Note: the PDK is modified. The flow below ran on IHP SG13G2 with a modified .lib file, in which the cells' delays, pin capacitances and power were randomly rescaled. The results are therefore not those of the original IHP SG13G2. The other PDK files (.lef, .gds, wire RC) are unchanged.

<file path="src/rtl/dbg_cmd_sequencer.sv">
// Debug command sequencer: assembles UART bytes into one DEBUG_FN command,
// issues it to the debug controller, waits for completion and returns read
// data plus an ack (or error) byte to the UART transmitter.
module dbg_cmd_sequencer #(
  parameter int          TIMEOUT_CYCLES = 1_000_000,
  parameter logic [7:0]  ERR_BYTE       = 8'hEE
) (
  input  logic        clk,
  input  logic        reset,
  input  logic [7:0]  rx_data,
  input  logic        rx_valid,
  output logic [7:0]  tx_data,
  output logic        tx_valid,
  input  logic        tx_ready,
  input  logic        ctrlr_busy,
  input  logic [31:0] d_rd,
  output logic [3:0]  debug_fn,
  output logic [31:0] addr,
  output logic [31:0] d_in,
  output logic        out_valid
);

  // Idle counter is wide enough to hold TIMEOUT_CYCLES-1 (and never 0 bits wide).
  localparam int             CW        = $clog2(TIMEOUT_CYCLES + 1);
  localparam logic [CW-1:0]  IDLE_LAST = CW'(TIMEOUT_CYCLES - 1);

  localparam logic [3:0] FN_STATUS    = 4'd5;
  localparam logic [3:0] FN_BR_PT_ADD = 4'd6;
  localparam logic [3:0] FN_MEM_RD    = 4'd8;
  localparam logic [3:0] FN_MEM_WR    = 4'd9;
  localparam logic [3:0] FN_REG_RD    = 4'd10;
  localparam logic [3:0] FN_REG_WR    = 4'd11;

  typedef enum logic [2:0] {
    S_IDLE,
    S_RX_ADDR,
    S_RX_DATA,
    S_ISSUE,
    S_WAIT_DONE,
    S_TX_DATA,
    S_TX_ACK,
    S_TX_ERR
  } state_t;

  state_t        state_q, state_d;
  logic [3:0]    fn_q, fn_d;
  logic [31:0]   addr_q, addr_d;
  logic [31:0]   din_q, din_d;
  logic [31:0]   rd_buf_q, rd_buf_d;
  logic [1:0]    byte_cnt_q, byte_cnt_d;
  logic [CW-1:0] idle_cnt_q, idle_cnt_d;
  logic          wait_first_q, wait_first_d;
  logic [7:0]    tx_data_q, tx_data_d;
  logic          tx_valid_q, tx_valid_d;

  logic          opcode_ok;
  logic          tx_done;

  // Commands carrying a 4-byte data word after the address.
  function automatic logic has_wdata(input logic [3:0] fn);
    return (fn == FN_MEM_WR) || (fn == FN_REG_WR);
  endfunction

  // Commands that return a 32-bit read word before the ack byte.
  function automatic logic has_rdata(input logic [3:0] fn);
    return (fn == FN_STATUS) || (fn == FN_MEM_RD) || (fn == FN_REG_RD);
  endfunction

  assign opcode_ok = (rx_data[7:4] == 4'd0) && (rx_data[3:0] != 4'd0) &&
                     (rx_data[3:0] <= FN_REG_WR);
  assign tx_done   = tx_valid_q && tx_ready;

  // Next-state and datapath logic for the whole command sequence.
  always_comb begin
    state_d      = state_q;
    fn_d         = fn_q;
    addr_d       = addr_q;
    din_d        = din_q;
    rd_buf_d     = rd_buf_q;
    byte_cnt_d   = byte_cnt_q;
    idle_cnt_d   = idle_cnt_q;
    wait_first_d = wait_first_q;
    tx_data_d    = tx_data_q;
    tx_valid_d   = tx_valid_q;

    case (state_q)
      S_IDLE: begin
        byte_cnt_d = 2'd0;
        idle_cnt_d = '0;
        if (rx_valid) begin
          if (opcode_ok) begin
            fn_d = rx_data[3:0];
            if (rx_data[3:0] >= FN_BR_PT_ADD) begin
              state_d = S_RX_ADDR;
            end else begin
              state_d = S_ISSUE;
            end
          end else begin
            state_d    = S_TX_ERR;
            tx_valid_d = 1'b1;
            tx_data_d  = ERR_BYTE;
          end
        end
      end

      S_RX_ADDR: begin
        // A byte in the expiry cycle still wins over the timeout.
        if (rx_valid) begin
          addr_d     = {addr_q[23:0], rx_data};
          idle_cnt_d = '0;
          byte_cnt_d = byte_cnt_q + 2'd1;
          if (byte_cnt_q == 2'd3) begin
            state_d = has_wdata(fn_q) ? S_RX_DATA : S_ISSUE;
          end
        end else if (idle_cnt_q == IDLE_LAST) begin
          state_d    = S_TX_ERR;
          tx_valid_d = 1'b1;
          tx_data_d  = ERR_BYTE;
        end else begin
          idle_cnt_d = idle_cnt_q + CW'(1);
        end
      end

      S_RX_DATA: begin
        if (rx_valid) begin
          din_d      = {din_q[23:0], rx_data};
          idle_cnt_d = '0;
          byte_cnt_d = byte_cnt_q + 2'd1;
          if (byte_cnt_q == 2'd3) begin
            state_d = S_ISSUE;
          end
        end else if (idle_cnt_q == IDLE_LAST) begin
          state_d    = S_TX_ERR;
          tx_valid_d = 1'b1;
          tx_data_d  = ERR_BYTE;
        end else begin
          idle_cnt_d = idle_cnt_q + CW'(1);
        end
      end

      S_ISSUE: begin
        if (!ctrlr_busy) begin
          state_d      = S_WAIT_DONE;
          wait_first_d = 1'b1;
        end
      end

      S_WAIT_DONE: begin
        // First cycle skipped: the controller has not raised busy yet.
        wait_first_d = 1'b0;
        if (!wait_first_q && !ctrlr_busy) begin
          rd_buf_d   = d_rd;
          tx_valid_d = 1'b1;
          byte_cnt_d = 2'd0;
          if (has_rdata(fn_q)) begin
            state_d   = S_TX_DATA;
            tx_data_d = d_rd[31:24];
          end else begin
            state_d   = S_TX_ACK;
            tx_data_d = {4'hA, fn_q};
          end
        end
      end

      S_TX_DATA: begin
        // rd_buf shifts left so its second byte is always the next to send.
        if (tx_done) begin
          byte_cnt_d = byte_cnt_q + 2'd1;
          if (byte_cnt_q == 2'd3) begin
            state_d   = S_TX_ACK;
            tx_data_d = {4'hA, fn_q};
          end else begin
            tx_data_d = rd_buf_q[23:16];
            rd_buf_d  = {rd_buf_q[23:0], 8'h00};
          end
        end
      end

      S_TX_ACK, S_TX_ERR: begin
        if (tx_done) begin
          tx_valid_d = 1'b0;
          state_d    = S_IDLE;
        end
      end

      default: begin
        state_d    = S_IDLE;
        tx_valid_d = 1'b0;
      end
    endcase
  end

  // State and datapath registers with synchronous reset.
  always_ff @(posedge clk) begin
    if (reset) begin
      state_q      <= S_IDLE;
      fn_q         <= 4'd0;
      addr_q       <= 32'd0;
      din_q        <= 32'd0;
      rd_buf_q     <= 32'd0;
      byte_cnt_q   <= 2'd0;
      idle_cnt_q   <= '0;
      wait_first_q <= 1'b0;
      tx_data_q    <= 8'd0;
      tx_valid_q   <= 1'b0;
    end else begin
      state_q      <= state_d;
      fn_q         <= fn_d;
      addr_q       <= addr_d;
      din_q        <= din_d;
      rd_buf_q     <= rd_buf_d;
      byte_cnt_q   <= byte_cnt_d;
      idle_cnt_q   <= idle_cnt_d;
      wait_first_q <= wait_first_d;
      tx_data_q    <= tx_data_d;
      tx_valid_q   <= tx_valid_d;
    end
  end

  // The strobe must coincide with the first non-busy cycle in ISSUE, so it is
  // decoded from the registered state and the live busy input.
  assign out_valid = (state_q == S_ISSUE) && !ctrlr_busy;
  assign debug_fn  = fn_q;
  assign addr      = addr_q;
  assign d_in      = din_q;
  assign tx_data   = tx_data_q;
  assign tx_valid  = tx_valid_q;

endmodule

</file>
<file path="config.mk">
export PLATFORM = ihp-sg13g2
export DESIGN_NAME = dbg_cmd_sequencer
export DESIGN_NICKNAME = d
export VERILOG_FILES = /design/src/rtl/dbg_cmd_sequencer.sv
export SDC_FILE = /design/constraint.sdc
export NUM_CORES = 1
export LEC_CHECK = 0
export ABC_CLOCK_PERIOD_IN_PS = 2150
export BUFFER_PORTS_ARGS = -buffer_cell sg13g2_buf_2
export CAP_MARGIN = 15
export CORE_MARGIN = 25
export CORE_UTILIZATION = 52
export CTS_BUF_LIST = sg13g2_buf_4
export DETAILED_ROUTE_END_ITERATION = 10
export LIB_FILES = /design/modified/sg13g2_stdcell_typ_1p20V_25C.lib
export PLACE_DENSITY = 0.89
export SYNTH_ARGS = -nofsm -noshare
export SYNTH_HDL_FRONTEND = slang
export SYNTH_SLANG_ARGS = --single-unit
</file>
<file path="constraint.sdc">
create_clock -name clk -period 2.15 [get_ports clk]
set_input_delay 0.215 -clock clk [delete_from_list [all_inputs] [get_ports clk]]
set_output_delay 0.215 -clock clk [all_outputs]
set_load 0.02 [all_outputs]
</file>
<file path="ihp-sg13g2_excerpts/config.mk">
# Some lines of ihp-sg13g2/config.mk
# A value set with ?= is a default, which the design's own settings replace.
export DONT_USE_CELLS += \
sg13g2_lgcp_1 \
sg13g2_sighold \
sg13g2_slgcp_1 \
sg13g2_dfrbp_2
export MIN_ROUTING_LAYER    ?= Metal2
export MAX_ROUTING_LAYER    ?= Metal5
</file>
<file path="ihp-sg13g2_excerpts/tech.lef">
# Some lines of ihp-sg13g2/lef/sg13g2_tech.lef
LAYER Metal1
  TYPE ROUTING ;
  DIRECTION HORIZONTAL ;
  PITCH 0.42 ;
  WIDTH 0.16 ;
END Metal1
LAYER Metal2
  TYPE ROUTING ;
  DIRECTION VERTICAL ;
  PITCH 0.48 ;
  WIDTH 0.20 ;
END Metal2
LAYER Metal3
  TYPE ROUTING ;
  DIRECTION HORIZONTAL ;
  PITCH 0.42 ;
  WIDTH 0.20 ;
END Metal3
LAYER Metal4
  TYPE ROUTING ;
  DIRECTION VERTICAL ;
  PITCH 0.48 ;
  WIDTH 0.20 ;
END Metal4
LAYER Metal5
  TYPE ROUTING ;
  DIRECTION HORIZONTAL ;
  PITCH 0.42 ;
  WIDTH 0.20 ;
END Metal5
# Some lines of ihp-sg13g2/lef/sg13g2_stdcell.lef
SITE CoreSite
  CLASS CORE ;
  SIZE 0.48 BY 3.78 ;
END CoreSite
</file>
<file path="ihp-sg13g2_excerpts/setRC.tcl">
# Some lines of ihp-sg13g2/setRC.tcl
# Resistance in kohm and capacitance in pF, per um of wire. Final timing uses extracted values instead.
set_layer_rc -layer Metal2 -resistance 2.53519E-03 -capacitance 1.69121E-04
set_layer_rc -layer Metal3 -resistance 1.54329E-03 -capacitance 1.82832E-04
set_layer_rc -layer Metal4 -resistance 6.31424E-04 -capacitance 1.66454E-04
set_layer_rc -layer Metal5 -resistance 6.84051E-04 -capacitance 8.57431E-05
set_wire_rc -signal -resistance 2.07259E-03 -capacitance 1.73072E-04
set_wire_rc -clock -resistance 2.48603E-03 -capacitance 1.44812E-04
</file>
<file path="ihp-sg13g2_excerpts/modified/cells.lib">
/* Modified .lib (not the original IHP SG13G2 values) */
/* An excerpt, not the whole library; the values are the modified ones that the flow read. It holds,
   for a selection of cell families, the type with the most instances after synthesis (run 1). Some
   cells of the worst setup path after synthesis (run 1) are included. Some of that path's arcs have
   their delay table, with only the index points near the path's slews and loads. Further tables are
   examples, with their first few index points only. Other cells, attributes and tables are omitted.
   */
/* /design/modified/sg13g2_stdcell_typ_1p20V_25C.lib (modified) */
library (sg13g2_stdcell_typ_1p20V_25C) {
  delay_model : table_lookup;
  capacitive_load_unit (1,pf);
  leakage_power_unit : "1pW";
  time_unit : "1ns";
  voltage_unit : "1V";
  input_threshold_pct_fall : 50;
  input_threshold_pct_rise : 50;
  nom_voltage : 1.2;
  output_threshold_pct_fall : 50;
  output_threshold_pct_rise : 50;
  slew_lower_threshold_pct_fall : 20;
  slew_lower_threshold_pct_rise : 20;
  slew_upper_threshold_pct_fall : 80;
  slew_upper_threshold_pct_rise : 80;
  power_lut_template (POWER_7x7ds1) {
    variable_1 : input_transition_time;
    variable_2 : total_output_net_capacitance;
  }
  lu_table_template (TIMING_DELAY_7x7ds1) {
    variable_1 : input_net_transition;
    variable_2 : total_output_net_capacitance;
  }
  power_lut_template (passive_POWER_7x1ds1) {
    variable_1 : input_transition_time;
  }
  cell (sg13g2_a21oi_1) {
    area : 9.072;
    cell_leakage_power : 88.1473;
    pin (Y) {
      direction : "output";
      function : "!((A1*A2)+B1)";
      internal_power () {
        related_pin : "B1";
        rise_power (POWER_7x7ds1) {
          index_1 ("0.0186, 0.0966, 0.174");
          index_2 ("0.001, 0.0234");
          values ( \
            "0.00224888, 0.00269757", \
            "0.00218927, 0.00244801", \
            "0.00234369, 0.00237125" \
          );
        }
      }
    }
    pin (A1) {
      direction : "input";
      capacitance : 0.00382768;
      rise_capacitance : 0.00379212;
      fall_capacitance : 0.00386324;
    }
    pin (A2) {
      direction : "input";
      capacitance : 0.00387285;
      rise_capacitance : 0.00393169;
      fall_capacitance : 0.00381401;
    }
    pin (B1) {
      direction : "input";
      capacitance : 0.00365543;
      rise_capacitance : 0.00374498;
      fall_capacitance : 0.00356589;
    }
  }
  cell (sg13g2_a21oi_2) {
    area : 14.5152;
    pin (Y) {
      direction : "output";
      function : "!((A1*A2)+B1)";
      timing () {
        related_pin : "A1";
        timing_sense : negative_unate;
        timing_type : combinational;
        cell_rise (TIMING_DELAY_7x7ds1) {
          index_1 ("0.0966, 0.174, 0.3294");
          index_2 ("0.001, 0.0468, 0.078");
          values ( \
            "0.111042, 0.347973, 0.498028", \
            "0.132395, 0.392735, 0.544677", \
            "0.157062, 0.471412, 0.6336" \
          );
        }
      }
    }
    pin (A1) {
      direction : "input";
      capacitance : 0.00738256;
      rise_capacitance : 0.0073128;
      fall_capacitance : 0.00745231;
    }
    pin (A2) {
      direction : "input";
      capacitance : 0.00772196;
      rise_capacitance : 0.00783763;
      fall_capacitance : 0.00760628;
    }
    pin (B1) {
      direction : "input";
      capacitance : 0.00716294;
      rise_capacitance : 0.0073427;
      fall_capacitance : 0.00698317;
    }
  }
  cell (sg13g2_and2_1) {
    area : 9.072;
    cell_leakage_power : 174.765;
    pin (X) {
      direction : "output";
      function : "(A*B)";
      timing () {
        related_pin : "A";
        timing_sense : positive_unate;
        timing_type : combinational;
        cell_rise (TIMING_DELAY_7x7ds1) {
          index_1 ("0.0186, 0.0966");
          index_2 ("0.001, 0.0234, 0.039");
          values ( \
            "0.115358, 0.235043, 0.311086", \
            "0.171368, 0.292746, 0.368657" \
          );
        }
      }
    }
    pin (A) {
      direction : "input";
      capacitance : 0.00320363;
      rise_capacitance : 0.00320591;
      fall_capacitance : 0.00320133;
    }
    pin (B) {
      direction : "input";
      capacitance : 0.00319551;
      rise_capacitance : 0.00326277;
      fall_capacitance : 0.00312825;
    }
  }
  cell (sg13g2_buf_1) {
    area : 7.2576;
    cell_leakage_power : 157.753;
    pin (X) {
      direction : "output";
      function : "A";
    }
    pin (A) {
      direction : "input";
      capacitance : 0.00278397;
      rise_capacitance : 0.00282006;
      fall_capacitance : 0.00274788;
    }
  }
  cell (sg13g2_buf_8) {
    area : 23.5872;
    pin (X) {
      direction : "output";
      function : "A";
      timing () {
        related_pin : "A";
        timing_sense : positive_unate;
        timing_type : combinational;
        cell_rise (TIMING_DELAY_7x7ds1) {
          index_1 ("0.0186, 0.0966, 0.174, 0.3294");
          index_2 ("0.001, 0.1872");
          values ( \
            "0.110065, 0.253561", \
            "0.184547, 0.330359", \
            "0.233004, 0.382684", \
            "0.303073, 0.461545" \
          );
        }
      }
    }
    pin (A) {
      direction : "input";
      capacitance : 0.0105359;
      rise_capacitance : 0.0107119;
      fall_capacitance : 0.0103599;
    }
  }
  cell (sg13g2_dfrbpq_1) {
    area : 48.9888;
    cell_leakage_power : 382.887;
    pin (Q) {
      direction : "output";
      function : "IQ";
      timing () {
        related_pin : "CLK";
        timing_sense : non_unate;
        timing_type : rising_edge;
        cell_fall (TIMING_DELAY_7x7ds1) {
          index_1 ("0.0186, 0.0966");
          index_2 ("0.001, 0.0234");
          values ( \
            "0.206742, 0.280218", \
            "0.257138, 0.330783" \
          );
        }
      }
    }
    pin (CLK) {
      direction : "input";
      capacitance : 0.00249271;
      rise_capacitance : 0.00267242;
      fall_capacitance : 0.00228306;
      internal_power () {
        rise_power (passive_POWER_7x1ds1) {
          index_1 ("0.0186, 0.0966, 0.174");
          values ( \
            "0.0125934, 0.012153, 0.0121831" \
          );
        }
      }
    }
    pin (D) {
      direction : "input";
      capacitance : 0.00127766;
      rise_capacitance : 0.00126858;
      fall_capacitance : 0.00128675;
    }
    pin (RESET_B) {
      direction : "input";
      capacitance : 0.00457799;
      rise_capacitance : 0.00458693;
      fall_capacitance : 0.00457054;
    }
    ff (IQ,IQN) {
      clear : "RESET_B'";
      clocked_on : "CLK";
      next_state : "D";
    }
  }
  cell (sg13g2_inv_1) {
    area : 5.4432;
    cell_leakage_power : 60.4831;
    pin (Y) {
      direction : "output";
      function : "!(A)";
      timing () {
        related_pin : "A";
        timing_sense : negative_unate;
        timing_type : combinational;
        cell_rise (TIMING_DELAY_7x7ds1) {
          index_1 ("0.0186, 0.0966, 0.174");
          index_2 ("0.001, 0.0234");
          values ( \
            "0.027968, 0.11546", \
            "0.0541734, 0.173235", \
            "0.0672646, 0.219001" \
          );
        }
      }
    }
    pin (A) {
      direction : "input";
      capacitance : 0.00289612;
      rise_capacitance : 0.00294839;
      fall_capacitance : 0.00284387;
    }
  }
  cell (sg13g2_mux2_1) {
    area : 18.144;
    cell_leakage_power : 347.338;
    pin (X) {
      direction : "output";
      function : "(!S*A0)+(S*A1)";
      timing () {
        related_pin : "A0";
        timing_sense : positive_unate;
        timing_type : combinational;
        cell_rise (TIMING_DELAY_7x7ds1) {
          index_1 ("0.0186, 0.0966, 0.174");
          index_2 ("0.001, 0.0234, 0.039");
          values ( \
            "0.125198, 0.23711, 0.307454", \
            "0.181476, 0.293915, 0.364412", \
            "0.219773, 0.333627, 0.404351" \
          );
        }
      }
    }
    pin (A0) {
      direction : "input";
      capacitance : 0.00325324;
      rise_capacitance : 0.00330292;
      fall_capacitance : 0.00320355;
    }
    pin (A1) {
      direction : "input";
      capacitance : 0.00337499;
      rise_capacitance : 0.00342447;
      fall_capacitance : 0.00332551;
    }
    pin (S) {
      direction : "input";
      capacitance : 0.00590886;
      rise_capacitance : 0.00596301;
      fall_capacitance : 0.00585472;
    }
  }
  cell (sg13g2_nand2_1) {
    area : 7.2576;
    cell_leakage_power : 61.7467;
    pin (Y) {
      direction : "output";
      function : "!(A*B)";
      internal_power () {
        related_pin : "B";
        rise_power (POWER_7x7ds1) {
          index_1 ("0.0186, 0.0966");
          index_2 ("0.001, 0.0234, 0.039");
          values ( \
            "0.00272377, 0.00292979, 0.00289532", \
            "0.00251076, 0.00273971, 0.00274696" \
          );
        }
      }
    }
    pin (A) {
      direction : "input";
      capacitance : 0.00279935;
      rise_capacitance : 0.00283981;
      fall_capacitance : 0.00275889;
    }
    pin (B) {
      direction : "input";
      capacitance : 0.00288878;
      rise_capacitance : 0.00300315;
      fall_capacitance : 0.00277439;
    }
  }
  cell (sg13g2_nand4_1) {
    area : 10.8864;
    pin (Y) {
      direction : "output";
      function : "!(A*B*C*D)";
      timing () {
        related_pin : "D";
        timing_sense : negative_unate;
        timing_type : combinational;
        cell_fall (TIMING_DELAY_7x7ds1) {
          index_1 ("0.174, 0.3294");
          index_2 ("0.001, 0.0234");
          values ( \
            "0.1518, 0.376123", \
            "0.182988, 0.424818" \
          );
        }
      }
    }
    pin (A) {
      direction : "input";
      capacitance : 0.0027849;
      rise_capacitance : 0.0028154;
      fall_capacitance : 0.00275439;
    }
    pin (B) {
      direction : "input";
      capacitance : 0.00292003;
      rise_capacitance : 0.00301377;
      fall_capacitance : 0.00282628;
    }
    pin (C) {
      direction : "input";
      capacitance : 0.0029382;
      rise_capacitance : 0.00304427;
      fall_capacitance : 0.00283213;
    }
    pin (D) {
      direction : "input";
      capacitance : 0.00290936;
      rise_capacitance : 0.00302763;
      fall_capacitance : 0.0027911;
    }
  }
  cell (sg13g2_nor2_1) {
    area : 7.2576;
    cell_leakage_power : 102.825;
    pin (Y) {
      direction : "output";
      function : "!(A+B)";
    }
    pin (A) {
      direction : "input";
      capacitance : 0.00377044;
      rise_capacitance : 0.0037351;
      fall_capacitance : 0.00380578;
    }
    pin (B) {
      direction : "input";
      capacitance : 0.00361963;
      rise_capacitance : 0.00371103;
      fall_capacitance : 0.00352822;
    }
  }
  cell (sg13g2_nor4_2) {
    area : 21.7728;
    pin (Y) {
      direction : "output";
      function : "!(A+B+C+D)";
      timing () {
        related_pin : "D";
        timing_sense : negative_unate;
        timing_type : combinational;
        cell_rise (TIMING_DELAY_7x7ds1) {
          index_1 ("0.0966, 0.174");
          index_2 ("0.001, 0.0468");
          values ( \
            "0.120287, 0.508088", \
            "0.14513, 0.546042" \
          );
        }
      }
    }
    pin (A) {
      direction : "input";
      capacitance : 0.00714101;
      rise_capacitance : 0.00705851;
      fall_capacitance : 0.0072235;
    }
    pin (B) {
      direction : "input";
      capacitance : 0.00708928;
      rise_capacitance : 0.00706776;
      fall_capacitance : 0.00711078;
    }
    pin (C) {
      direction : "input";
      capacitance : 0.00703335;
      rise_capacitance : 0.00706819;
      fall_capacitance : 0.00699852;
    }
    pin (D) {
      direction : "input";
      capacitance : 0.00686212;
      rise_capacitance : 0.00709116;
      fall_capacitance : 0.00663308;
    }
  }
  cell (sg13g2_o21ai_1) {
    area : 9.072;
    cell_leakage_power : 143.103;
    pin (Y) {
      direction : "output";
      function : "!((A1+A2)*B1)";
      timing () {
        related_pin : "A1";
        timing_sense : negative_unate;
        timing_type : combinational;
        cell_rise (TIMING_DELAY_7x7ds1) {
          index_1 ("0.0186, 0.0966");
          index_2 ("0.001, 0.0234");
          values ( \
            "0.0909044, 0.304133", \
            "0.129674, 0.348204" \
          );
        }
      }
    }
    pin (A1) {
      direction : "input";
      capacitance : 0.00320297;
      rise_capacitance : 0.00329097;
      fall_capacitance : 0.00311497;
    }
    pin (A2) {
      direction : "input";
      capacitance : 0.00317357;
      rise_capacitance : 0.00335116;
      fall_capacitance : 0.00299598;
    }
    pin (B1) {
      direction : "input";
      capacitance : 0.00304915;
      rise_capacitance : 0.00313464;
      fall_capacitance : 0.00296366;
    }
  }
  cell (sg13g2_or4_1) {
    area : 14.5152;
    cell_leakage_power : 198.574;
    pin (X) {
      direction : "output";
      function : "(A+B+C+D)";
      timing () {
        related_pin : "A";
        timing_sense : positive_unate;
        timing_type : combinational;
        cell_fall (TIMING_DELAY_7x7ds1) {
          index_1 ("0.0186, 0.0966");
          index_2 ("0.001, 0.0234, 0.039");
          values ( \
            "0.337248, 0.494659, 0.568983", \
            "0.384643, 0.542015, 0.617641" \
          );
        }
      }
    }
    pin (A) {
      direction : "input";
      capacitance : 0.0024067;
      rise_capacitance : 0.00241895;
      fall_capacitance : 0.00239445;
    }
    pin (B) {
      direction : "input";
      capacitance : 0.00232235;
      rise_capacitance : 0.00235499;
      fall_capacitance : 0.00228972;
    }
    pin (C) {
      direction : "input";
      capacitance : 0.00229188;
      rise_capacitance : 0.00233929;
      fall_capacitance : 0.00224448;
    }
    pin (D) {
      direction : "input";
      capacitance : 0.00221553;
      rise_capacitance : 0.00231251;
      fall_capacitance : 0.00211855;
    }
  }
  cell (sg13g2_tiehi) {
    area : 7.2576;
    cell_leakage_power : 60.3887;
    pin (L_HI) {
      direction : "output";
      function : "1";
    }
  }
  cell (sg13g2_xor2_1) {
    area : 14.5152;
    cell_leakage_power : 247.655;
    pin (X) {
      direction : "output";
      function : "(A^B)";
      timing () {
        related_pin : "A";
        timing_sense : non_unate;
        timing_type : combinational;
        cell_rise (TIMING_DELAY_7x7ds1) {
          index_1 ("0.0186, 0.0966, 0.174");
          index_2 ("0.001, 0.0234, 0.039");
          values ( \
            "0.0593135, 0.192574, 0.283843", \
            "0.088213, 0.226005, 0.317571", \
            "0.105899, 0.254146, 0.346479" \
          );
        }
      }
    }
    pin (A) {
      direction : "input";
      capacitance : 0.00787102;
      rise_capacitance : 0.0079647;
      fall_capacitance : 0.00777733;
    }
    pin (B) {
      direction : "input";
      capacitance : 0.00703579;
      rise_capacitance : 0.00714697;
      fall_capacitance : 0.0069246;
    }
  }
}
</file>
The following results are with the modified .lib, not the original.
## Word level (Yosys, flattened, before mapping)

Cells that the tools add are included.

- $add $sub $neg: 2
- Order comparisons: 2
- Equality and inequality tests: 28
- Mux-type cells: 45
- Reduce and logical (&&, ||, !) cells: 30

Operator list:

| kind | number |
|---|---|
| 2-to-1 mux 24 bit | 3 |
| 2-to-1 mux 8 bit | 8 |
| one-hot mux 24 bit (2 select lines) | 1 |
| 2-to-1 mux 20 bit | 2 |
| one-hot mux 20 bit (2 select lines) | 1 |
| 2-to-1 mux 3 bit | 12 |
| one-hot mux 8 bit (4 select lines) | 1 |
| one-hot mux 3 bit (7 select lines) | 1 |
| adder 20 x 1 -> 20 bit, second input constant | 1 |
| equality test 20 bit, second input constant | 1 |
| inequality test 2 bit, second input constant | 9 |
| equality test 4 bit, second input constant | 4 |
| AND reduction 7 bit | 2 |
| equality test 3 bit, second input constant | 4 |
| nonzero test 4 bit | 3 |
| 2-to-1 mux 2 bit | 5 |
| inequality test 3 bit, second input constant | 3 |
| 2-to-1 mux 1 bit | 8 |
| one-hot mux 2 bit (4 select lines) | 1 |
| AND reduction 2 bit | 4 |
| AND reduction 4 bit | 2 |
| AND reduction 8 bit | 1 |
| equality test 3 x 2 -> 1 bit, second input constant | 2 |
| nonzero test 2 bit | 3 |
| 16 further kinds | 25 |

- Register bits: 127
- Output and inout bits: 78
- Word-level logic and storage cells: 117

## Logic depth before layout (Yosys ltp)

Gate-level depths: netlist (run 1).

- Depth in word-level cells: 6
- Depth in mapped cells: 10
- Gate-level depth less buffers: 6

## Worst setup path after synthesis (run 1)

No wires, ideal clock.

- Path kind: reg2reg
- From: register idle_cnt_q[6]
- To: register tx_data_q[2] (netlist: tx_data[2])
- Library setup time: 0.195 ns
- Data arrival time: 2.172 ns
- Data required time: 1.955 ns
- Slack: -0.217 ns
- Stages on the path, launching flop included: 9
- Cell sequence: dfrbpq_1 or4_1 nor4_2 nand4_1 a221oi_1 buf_2 buf_8 nand3_1 a21oi_2

- Cells in the longest elaborated chain, start to end: 3

Ends and longest elaborated chain:

| element | line | text |
|---|---|---|
| start, declared | 51 | `logic [CW-1:0] idle_cnt_q, idle_cnt_d;` |
| start signal, assigned | 213 | `idle_cnt_q <= idle_cnt_d;` |
| equality test 20 bit | 115, 132 |  |
| inequality test 2 x 1 -> 1 bit (no line) | - |  |
| AND reduction 7 bit (no line) | - |  |
| end signal, assigned | 215 | `tx_data_q <= tx_data_d;` |
| end, declared | 53 | `logic [7:0] tx_data_q, tx_data_d;` |

No other way between the ends.
A chain may end at the register's enable or synchronous reset.

## Worst setup path after layout (run 1)

- From: register idle_cnt_q[10]
- To: register tx_data_q[5] (netlist: tx_data[5])

The elaborated chain is that of the path after synthesis.

## The excerpt's cells in the synthesized netlist (run 1)

Instances and area:

| cell | number | area of all instances (µm²) |
|---|---|---|
| nand2_1 | 160 | 1161.2 |
| dfrbpq_1 | 127 | 6221.6 |
| a21oi_1 | 96 | 870.9 |
| nor2_1 | 73 | 529.8 |
| buf_1 | 34 | 246.8 |
| mux2_1 | 18 | 326.6 |
| xor2_1 | 13 | 188.7 |
| inv_1 | 13 | 70.8 |
| and2_1 | 12 | 108.9 |
| nand4_1 | 10 | 108.9 |
| o21ai_1 | 10 | 90.7 |
| a21oi_2 | 3 | 43.5 |
| or4_1 | 3 | 43.5 |
| buf_8 | 2 | 47.2 |
| nor4_2 | 2 | 43.5 |
| tiehi | 1 | 7.3 |
| other types (18) | 152 | 1579.9 |
| total | 729 | 11689.8 |

## Worst setup path after synthesis (run 1), arc by arc

No wires, ideal clock.

- Path kind: reg2reg
- Launch clock arrival: 0.0000 ns

Arcs:

| cell | pins | transitions | slew at the input (ns) | fanout | load (pF) | cell delay (ns) |
|---|---|---|---|---|---|---|
| dfrbpq_1 | CLK -> Q | rise -> fall | 0.0000 | 5 | 0.0191 | 0.2542 |
| or4_1 | A -> X | fall -> fall | 0.0891 | 1 | 0.0066 | 0.4197 |
| nor4_2 | D -> Y | fall -> rise | 0.0972 | 3 | 0.0091 | 0.1892 |
| nand4_1 | D -> Y | rise -> fall | 0.2004 | 2 | 0.0075 | 0.2232 |
| a221oi_1 | B2 -> Y | fall -> rise | 0.1641 | 1 | 0.0033 | 0.2899 |
| buf_2 | A -> X | rise -> rise | 0.1996 | 7 | 0.0269 | 0.3252 |
| buf_8 | A -> X | rise -> rise | 0.1386 | 10 | 0.0297 | 0.2337 |
| nand3_1 | A -> Y | rise -> fall | 0.0663 | 1 | 0.0074 | 0.1209 |
| a21oi_2 | A1 -> Y | fall -> rise | 0.1100 | 1 | 0.0013 | 0.1162 |

- Data arrival time: 2.1721 ns
- Data required time: 1.9548 ns
- Slack: -0.2173 ns

The following results are with the modified .lib, not the original.
==> qor.yml, run 1 <==
worst_setup_path:
  crit_arrival_ns: 3.74
  crit_path_max_fanout: 6
  setup.worst_path.start_class: "register"
  cp-end-kind: "register"
  crit_type: "reg2reg"
  crit_required_ns: 2.91
drt:
  detail-route-antenna-nets: 0
  vias_per_cell: 6.98
  dr.first_iter.drc_count: 1407
  drt_pre_antenna_iters: 5
  num_vias: 8386
  remaining_drc_errors: 0
  wirelength_mm: 45.4
  routedWlPerCell_um: 37.8
cts:
  cts.sinks: 127
  cts_buffers: 49
  cts_buffer_depth: 3
  htreeDepth: 5
  cts_tree: "done"
  clkLatencyLatePin_ns: 0.98
  clk_pin_slew_ns: 0.11
  clock-root-buffer: "buf_4"
layout:
  nets: 1247
  fillers: 604
  antennaDiodeCount: 0
  fin_cells: 1202
  post_route_cells_drive_above_1_share_pct: 39.9
  area_growth_syn_to_layout_pct: 55.0
yosys:
  synth_cell_types: 34
  yosys.area_share.simple_pct: 25.0
  ys_top_cells_by_area: "dfrbpq_1 53%, nand2_1 9.9%, a21oi_1 7.5%, nor2_1 4.5%, mux2_1 2.8%"
  synth_mux_area_share_pct: 2.79
  synth-compound-area-share_pct: 11.5
  yosysTopAreaCell: "dfrbpq_1"
  ys_seq_elements: 127
  synth-warning-count: 1
  synth_ff_type: "dfrbpq_1"
  synth_xor_area_share_pct: 2.61
  synth_top_area_share_pct: 53.2
  netlist_top_cells_count: "160 x nand2_1, 127 x dfrbpq_1, 96 x a21oi_1, 73 x nor2_1, 34 x buf_1"
  synth.avg_cell_area_um2: 16.0
  seq_area_frac_synth_pct: 53.2
  yosysMostFrequentCell: "nand2_1"
  synth_area_um2: 11700
  synth_comb_area_leader: "simple AND/OR/NAND/NOR gates"
  syn_inst: 729
grt:
  track_usage_pct: 10.8
  grt_max_degree: 17
  grt-ovfl-total: 0
  antenna_found_initial: 0
  grt_pass1_wl_mm: 48.6
  grt_pass1_vias: 6710
power:
  ir_drop_mv: 18.3
  power.density_nw_per_um2: 530
  total_leakage_power_nw: 485
outcome:
  status: "complete, but fails checks"
  violations: "fanout limit, setup timing"
floorplanning:
  tap_cells: 0
  core_area_um2: 22000
  die_w_um: 200
  start_util_pct: 53.1
  io_pins: 123
  die_area_um2: 40000
  die_h_um: 200
  rows: 39
timing:
  finalHoldViolations: 0
  worst_pin_slew_ns: 0.647
  finalSetupViolations: 127
  max_freq_ghz: 0.335
  slew_headroom_pct: 74.2
  clock_skew_ns: 0.0374
  drv_fanout: 1
  fin_crit_sh_pct: 139
  grt_setup_unrepaired: "true"
  layout_setup_ws_ns: -0.833
  period_needed_ns: 2.98
  timing.final.max_slew_violations: 0
place:
  dp_cells: 1079
  dp_slack_ns: -0.446
  port_buffers: 122
  place_congestion: 0.522
  hpwl_mm: 21.0
flow_run:
  cap_violations: 0
hold_path:
  worstHoldPathType: "in2reg"
==> flip-flops by register name, indices dropped and copies added, names as in the netlist <==
register	cells
debug_fn	4
state_q	3
idle_cnt_q	20
byte_cnt_q	2
rd_buf_q	24
addr	32
wait_first_q	1
tx_data	8
d_in	32
tx_valid	1
==> cells by family (layout without fill, tap and decap cells) <==
| group | Yosys count | count (layout) |
|---|---|---|
| simple gates | 357 | 357 |
| compound gates | 136 | 136 |
| flops | 127 | 127 |
| buf+inv | 69 | 416 |
| xor+xnor | 21 | 21 |
| mux | 18 | 18 |
| other cells | 1 | 127 |
==> metrics by stage <==
step	hold WS, ns	cell area [µm²]	power (W)	utilization, %	TNS, ns
after floorplan	0.381	12700	0.00551	-	-0.875
after global placement	0.411	14500	0.00601	65.8	-6.79
after detailed placement	0.421	14500	0.00607	65.8	-12.31
after CTS	-0.129	16200	0.00813	73.4	-11.68
after global routing	-0.00987	18100	0.00981	82.4	-54.59
final	0.0161	18100	0.00960	82.4	-48.45
==> metal layers <==
layer   wire length (µm)  vias to the layer above  global-route usage, %  share of wire [%]
Metal1                 -                     3378                      -                  -
Metal2             21800                     4035                   29.8                 48
Metal3             15500                      955                   14.1                 34
Metal4              8030                       18                   1.13                 18
Metal5               109                        -                      0               0.24
==> power by group <==
group	switching, W	internal [W]	total [W]
sequential	0.000185	0.00403	0.00421
clock	0.000778	0.00114	0.00192
combinational	0.00165	0.00181	0.00346
total	0.00262	0.00698	0.00960
==> path summary, 6_finish.rpt <==
kind / from / end / slack (ns) / cells after the start
worst max-delay path: idle_cnt_q[10]$_SDFFE_PP0P_ / tx_data[5]$_SDFFE_PP0P_ / -0.83 / 8
worst min-delay path: d_rd[24] / tx_data[0]$_SDFFE_PP0P_ / 0.02 / 5
worst max register to register: idle_cnt_q[10]$_SDFFE_PP0P_ / tx_data[5]$_SDFFE_PP0P_ / -0.83 / 8
worst min register to register: addr[25]$_SDFFE_PP0P_ / addr[25]$_SDFFE_PP0P_ / 0.44 / 2
==> placed cells by master, fill, tap and decap left out, types with 35 or more instances in the layout <==
cell type and count:
buf_2 143, tiehi 127, dfrbpq_1 123, buf_1 110
nand2_2 105, a21oi_2 64, nand2_1 55, buf_4 53
buf_8 48, nor2_1 46, dlygate4sd3_1 37, a21oi_1 35
==> repair_timing <==
action	CTS	global route
resized for setup	44	290
pin swaps	14	127
setup buffers	12	26
endpoints found under the setup margin	102	121
hold endpoints to repair	47	1
hold buffers	36	1
==> critical path: stages (launching register included) <==
cell and delay, ns:
dfrbpq_1 0.29, or4_1 0.44, nor4_2 0.26, nand4_1 0.32, a221oi_1 0.46, buf_2 0.44, buf_8 0.27, nor2_1 0.11
nor3_1 0.19
==> final cells by class <==
| class | instances | area [µm²] | area share [%] |
|---|---|---|---|
| Clock inverter | 2 | 10.9 | 0.0601 |
| Sequential cell | 127 | 6230 | 34.4 |
| Timing Repair Buffer | 352 | 4340 | 24.0 |
| Clock buffer | 49 | 711 | 3.92 |
| Multi-Input combinational cell | 532 | 5810 | 32.1 |
| Tie cell | 127 | 922 | 5.09 |
| Inverter | 13 | 96.2 | 0.531 |
Note: power is estimated with default switching activity, not from simulation.
==> run 2: changes to the inputs <==
- BUFFER_PORTS_ARGS: -buffer_cell sg13g2_buf_2 -> -buffer_cell sg13g2_buf_4
- CORE_MARGIN: 25 -> not set
- GPL_TIMING_DRIVEN: not set -> 0
The following results are with the modified .lib, not the original.
==> run 2 against run 1 <==
Effect of this change: the flow still finishes with violations (fanout limit, setup timing); routed wire length increased by 5.3%; utilization is 4.9 points higher; maximum frequency shrank 12%; combinational power up 29%; sequential share of layout area decreased by 1.9 points; count of clock-buffer cells in the layout stayed put; critical endpoint is now tx_data[7]$_SDFFE_PP0P_; highest routed layer unchanged.
==> qor.yml, run 2 (synthesis results as in run 1) <==
floorplanning:
  rows: 39
  die_w_um: 185
  tap_cells: 0
  die_h_um: 185
  start_util_pct: 53.1
  core_area_um2: 22000
  io_pins: 123
  die_area_um2: 34200
grt:
  grt_pass1_vias: 7291
  antenna_found_initial: 0
  grt-ovfl-total: 0
  grt_pass1_wl_mm: 57.3
  track_usage_pct: 15.2
  grt_max_degree: 17
place:
  place_congestion: 0.520
  dp_slack_ns: -1.22
  hpwl_mm: 20.7
  port_buffers: 120
  place_area_um2: 14800
drt:
  vias_per_cell: 7.05
  wl_metal4_mm: 8.77
  remaining_drc_errors: 0
  drt-metal2-wl_mm: 22.3
  dr.first_iter.drc_count: 1012
  num_vias: 8355
  routedWlPerCell_um: 40.4
  wirelength_mm: 47.8
  drt_pre_antenna_iters: 5
  wl_metal3_mm: 16.6
  detail-route-antenna-nets: 0
layout:
  post_route_cells_drive_above_1_share_pct: 41.4
  layout_common_cells: "177 x buf_4, 127 x tiehi, 120 x dfrbpq_1"
  fin_area_um2: 19200
  nets: 1230
  area_growth_syn_to_layout_pct: 64.3
  utilization_pct: 87.3
  antennaDiodeCount: 0
  final_common_cell: "buf_4"
timing:
  period_needed_ns: 3.40
  timing.final.max_slew_violations: 0
  finalHoldViolations: 0
  hold_slack_ns: 0.102
  drv_fanout: 1
  finalSetupViolations: 124
  grt_setup_unrepaired: "true"
  clock_skew_ns: 0.0548
  slew_headroom_pct: 66.0
  layout_setup_ws_ns: -1.25
  worst_pin_slew_ns: 0.853
  fin_crit_sh_pct: 158
  max_freq_ghz: 0.294
worst_setup_path:
  crit_type: "reg2reg"
  cp-end-kind: "register"
  crit_path_max_fanout: 8
  slowest_delay_ns: 0.46
  path_cells: "buf_8, buf_1, nor2b_1, a221oi_1, o21ai_1, a221oi_1, buf_2, buf_8, buf_16, nand2_1, a21oi_2"
  crit_arrival_ns: 4.18
  r2r_cells: 11
  reg2reg_from: "state_q[2]$_SDFFE_PP0P_"
  slowest_stage: "a221oi_1"
  crit_required_ns: 2.93
  setup.worst_path.start_class: "register"
  startpoint: "state_q[2]$_SDFFE_PP0P_"
outcome:
  violations: "fanout limit, setup timing"
  status: "complete, but fails checks"
power:
  total_leakage_power_nw: 469
  ir_drop_mv: 16.8
  power.density_nw_per_um2: 553
flow_run:
  cap_violations: 0
cts:
  clock-root-buffer: "buf_4"
  clk_pin_slew_ns: 0.09
  cts_buffers: 49
  cts_tree: "done"
  htreeDepth: 5
  cts.sinks: 127
  clkLatencyLatePin_ns: 0.99
  cts_buffer_depth: 3
hold_path:
  worstHoldPathType: "in2reg"
  min-delay-start: "rx_data[4]"
  whs_path_depth: 5
[run 2: changes by cell type in the layout (fill, tap and decap cells not counted), moves of 8 or more]
cell     before  now
buf_16       10   25
nand2_2     105   77
a21oi_1      35   24
nand2_1      55   83
nor3_1       18    9
a21oi_2      64   75
buf_2       143   22
buf_1       110   79
buf_8        48   40
nor3_2       10   19
buf_4        53  177
[run 2: cell type report]
class / instances / area [µm²]
inverters: 13 / 87.1
plain buffers: 52 / 873
fillers: 509 / 2800
tie cells: 127 / 922
clock buffers: 49 / 711
repair buffers: 283 / 4510
flip-flops and latches: 127 / 6230
clock inverters: 2 / 10.9
multi-input cells: 532 / 5860
[run 2: layer usage]
layer	global-route usage (%)	share of wire, %
Metal2	41.3	47
Metal5	0	0.33
Metal4	3.13	18
Metal3	19.1	35
[run 2: path summary, 6_finish.rpt]
check / slack (ns) / endpoint
setup / recovery: -1.25 / tx_data[7]$_SDFFE_PP0P_
hold / removal: 0.10 / state_q[1]$_SDFFE_PP0P_
setup reg to reg: -1.25 / tx_data[7]$_SDFFE_PP0P_
hold reg to reg: 0.46 / idle_cnt_q[19]$_SDFFE_PP0P_
[run 2: timing repair]
item,CTS,global route
gates resized for setup,257,146
endpoints found under the hold margin,51,1
setup buffers,81,22
endpoints found under the setup margin,124,128
hold buffers,40,1
pin swaps,74,60
[run 2: worst max-delay path, delay by kind of cell, from the launching register on]
| family | cells | cell delay, ns |
|---|---|---|
| DFF | 1 | 0.32 |
| buffers and inverters | 5 | 1.26 |
| AOI/OAI and AO/OA | 4 | 1.31 |
| and+or+nand+nor | 2 | 0.30 |
[run 2: per-stage QoR]
stage,TNS (ns),instances,power [W]
final,-72.91,1185,0.0106
after CTS,-30.19,1174,0.00945
after global routing,-80.24,1185,0.0108
after global placement,-27.66,975,0.00602
after detailed placement,-102.61,1021,0.00619
after floorplan,-0.875,855,0.00551
[run 2: power by group]
part	total, W	switching [W]	internal, W
registers	0.00422	0.000197	0.00403
clock network	0.00194	0.000795	0.00114
logic	0.00446	0.00203	0.00243
total	0.0106	0.00302	0.00760
==> run 3: changes to the inputs <==
- ABC_CLOCK_PERIOD_IN_PS: 2150 -> 3400
- CORE_UTILIZATION: 52 -> 57
- PLACE_DENSITY: 0.89 -> 0.92
- clock period: 2.15 -> 3.4 ns (I/O delays scaled with it)
The following results are with the modified .lib, not the original.
==> run 3 against run 2 <==
Effect of this change: the run ends with fanout limit unresolved; hold slack lost 0.037 ns; power shrank 52%; maximum frequency grew 6.6%; clock power shrank 41%; largest cell class unchanged.
==> qor.yml, run 3 (synthesis results as in run 1) <==
timing:
  finalHoldViolations: 0
  worst_pin_slew_ns: 0.521
  timing.final.max_slew_violations: 0
  finalSetupViolations: 0
  final.setup.tns_ns: 0
  clock_skew_ns: 0.0300
  drv_fanout: 1
  period_needed_ns: 3.19
  fin_crit_sh_pct: 93.8
  hold_slack_ns: 0.0647
  slew_headroom_pct: 79.2
  max_freq_ghz: 0.314
cts:
  cts.sinks: 127
  clock-root-buffer: "buf_4"
  cts_buffer_depth: 3
  htreeDepth: 5
  cts_tree: "done"
  clkLatencyLatePin_ns: 0.91
  cts_buffers: 49
  clk_pin_slew_ns: 0.07
grt:
  track_usage_pct: 12.2
  grt_pass1_wl_mm: 44.0
  grt_max_degree: 17
  grt-ovfl-total: 0
  grt_pass1_vias: 6448
  antenna_found_initial: 0
outcome:
  violations: "fanout limit"
  status: "complete, but fails checks"
floorplanning:
  io_pins: 123
  die_h_um: 178
  tap_cells: 0
  die_w_um: 178
  core_area_um2: 19900
  rows: 37
  start_util_pct: 58.6
  die_area_um2: 31800
flow_run:
  cap_violations: 0
layout:
  nets: 1154
  layout_common_cells: "173 x buf_4, 160 x nand2_1, 127 x dfrbpq_1, 127 x tiehi, 96 x a21oi_1"
  antennaDiodeCount: 0
  area_growth_syn_to_layout_pct: 37.1
  post_route_cells_drive_above_1_share_pct: 18.9
  final_common_cell: "buf_4"
worst_setup_path:
  crit_path_max_fanout: 8
  crit_type: "reg2reg"
  cp-end-kind: "register"
  crit_required_ns: 4.10
  setup.worst_path.start_class: "register"
  crit_arrival_ns: 3.89
drt:
  routedWlPerCell_um: 25.9
  num_vias: 6361
  remaining_drc_errors: 0
  dr.first_iter.drc_count: 490
  vias_per_cell: 5.74
  drt_pre_antenna_iters: 5
  wirelength_mm: 28.7
  detail-route-antenna-nets: 0
power:
  p_seq_share_pct: 51.9
  swShare_pct: 24.2
  power.density_nw_per_um2: 317
  switching_power_w: 0.00123
  intPower_w: 0.00385
  comb_power_share_pct: 25.5
  total_leakage_power_nw: 388
  ir_drop_mv: 7.06
  p_clk_share_pct: 22.6
hold_path:
  worstHoldPathType: "in2reg"
place:
  port_buffers: 120
  place_congestion: 0.523
  hpwl_mm: 20.8
-- run 3: cell count changes in the layout (fill, tap and decap cells not counted), sizes merged --
cell,delta
buf,-71
dlygate4sd3,-5
inv,-1
-- run 3: final cells by class --
cell class,instances,area [µm²]
flip-flops and latches,127,6220
fillers,792,3910
multi-input cells,532,4920
clock inverters,1,5.44
plain buffers,56,492
clock buffers,49,711
tie cells,127,922
inverters,13,70.8
repair buffers,203,2690
-- run 3: through the flow --
stage          util [%]  total power (W)  area (µm²)  cells  worst slack (ns)
4_1_cts            80.2          0.00500       16000   1107            0.0469
3_5_place_dp       73.6          0.00386       14700   1021            0.0127
2_1_floorplan         -          0.00344       12600    855              1.03
5_1_grt            80.4          0.00525       16000   1108           -0.0415
3_3_place_gp       72.0          0.00375       14300    975             0.631
6_report           80.4          0.00508       16000   1108             0.210
-- run 3: metal layers --
metal | up-vias | GRT usage (%) | routed length [µm]
Metal2 | 2910 | 33.2 | 15900
Metal1 | 3182 | - | -
Metal4 | 4 | 0.555 | 1570
Metal5 | - | 0 | 52
Metal3 | 265 | 16.8 | 11200
-- run 3: worst paths after layout --
check	end	startpoint	slack [ns]	depth (start not counted)
max	tx_data[2]$_SDFFE_PP0P_	idle_cnt_q[6]$_SDFFE_PP0P_	0.21	9
max reg2reg	tx_data[2]$_SDFFE_PP0P_	idle_cnt_q[6]$_SDFFE_PP0P_	0.21	9
min	tx_data[2]$_SDFFE_PP0P_	d_rd[26]	0.06	5
min reg2reg	rd_buf_q[1]$_SDFFE_PP0P_	rd_buf_q[1]$_SDFFE_PP0P_	0.45	2
-- run 3: timing repair --
action	CTS	global route
hold endpoints to repair	48	0
hold buffers	36	0
pin swaps	0	1
setup buffers	0	1
endpoints found under the setup margin	3	18
gates resized for setup	3	7
-- run 3: worst max-delay path: stages (launching register included) --
cell and delay (ns):
dfrbpq_1 0.34, or4_1 0.45, nor4_2 0.27, nand4_1 0.27, a221oi_1 0.39, buf_4 0.45
buf_8 0.24, buf_2 0.27, nand3_1 0.18, a21oi_2 0.14
-- run 3: power by group through the flow --
stage | Sequential, W | Clock, W | Combinational (W)
after detailed placement | 0.00268 | 0 | 0.00118
after floorplan | 0.00268 | 0 | 0.000761
after global routing | 0.00264 | 0.00122 | 0.00140
final | 0.00263 | 0.00115 | 0.00129
after CTS | 0.00263 | 0.00113 | 0.00124
after global placement | 0.00268 | 0 | 0.00108
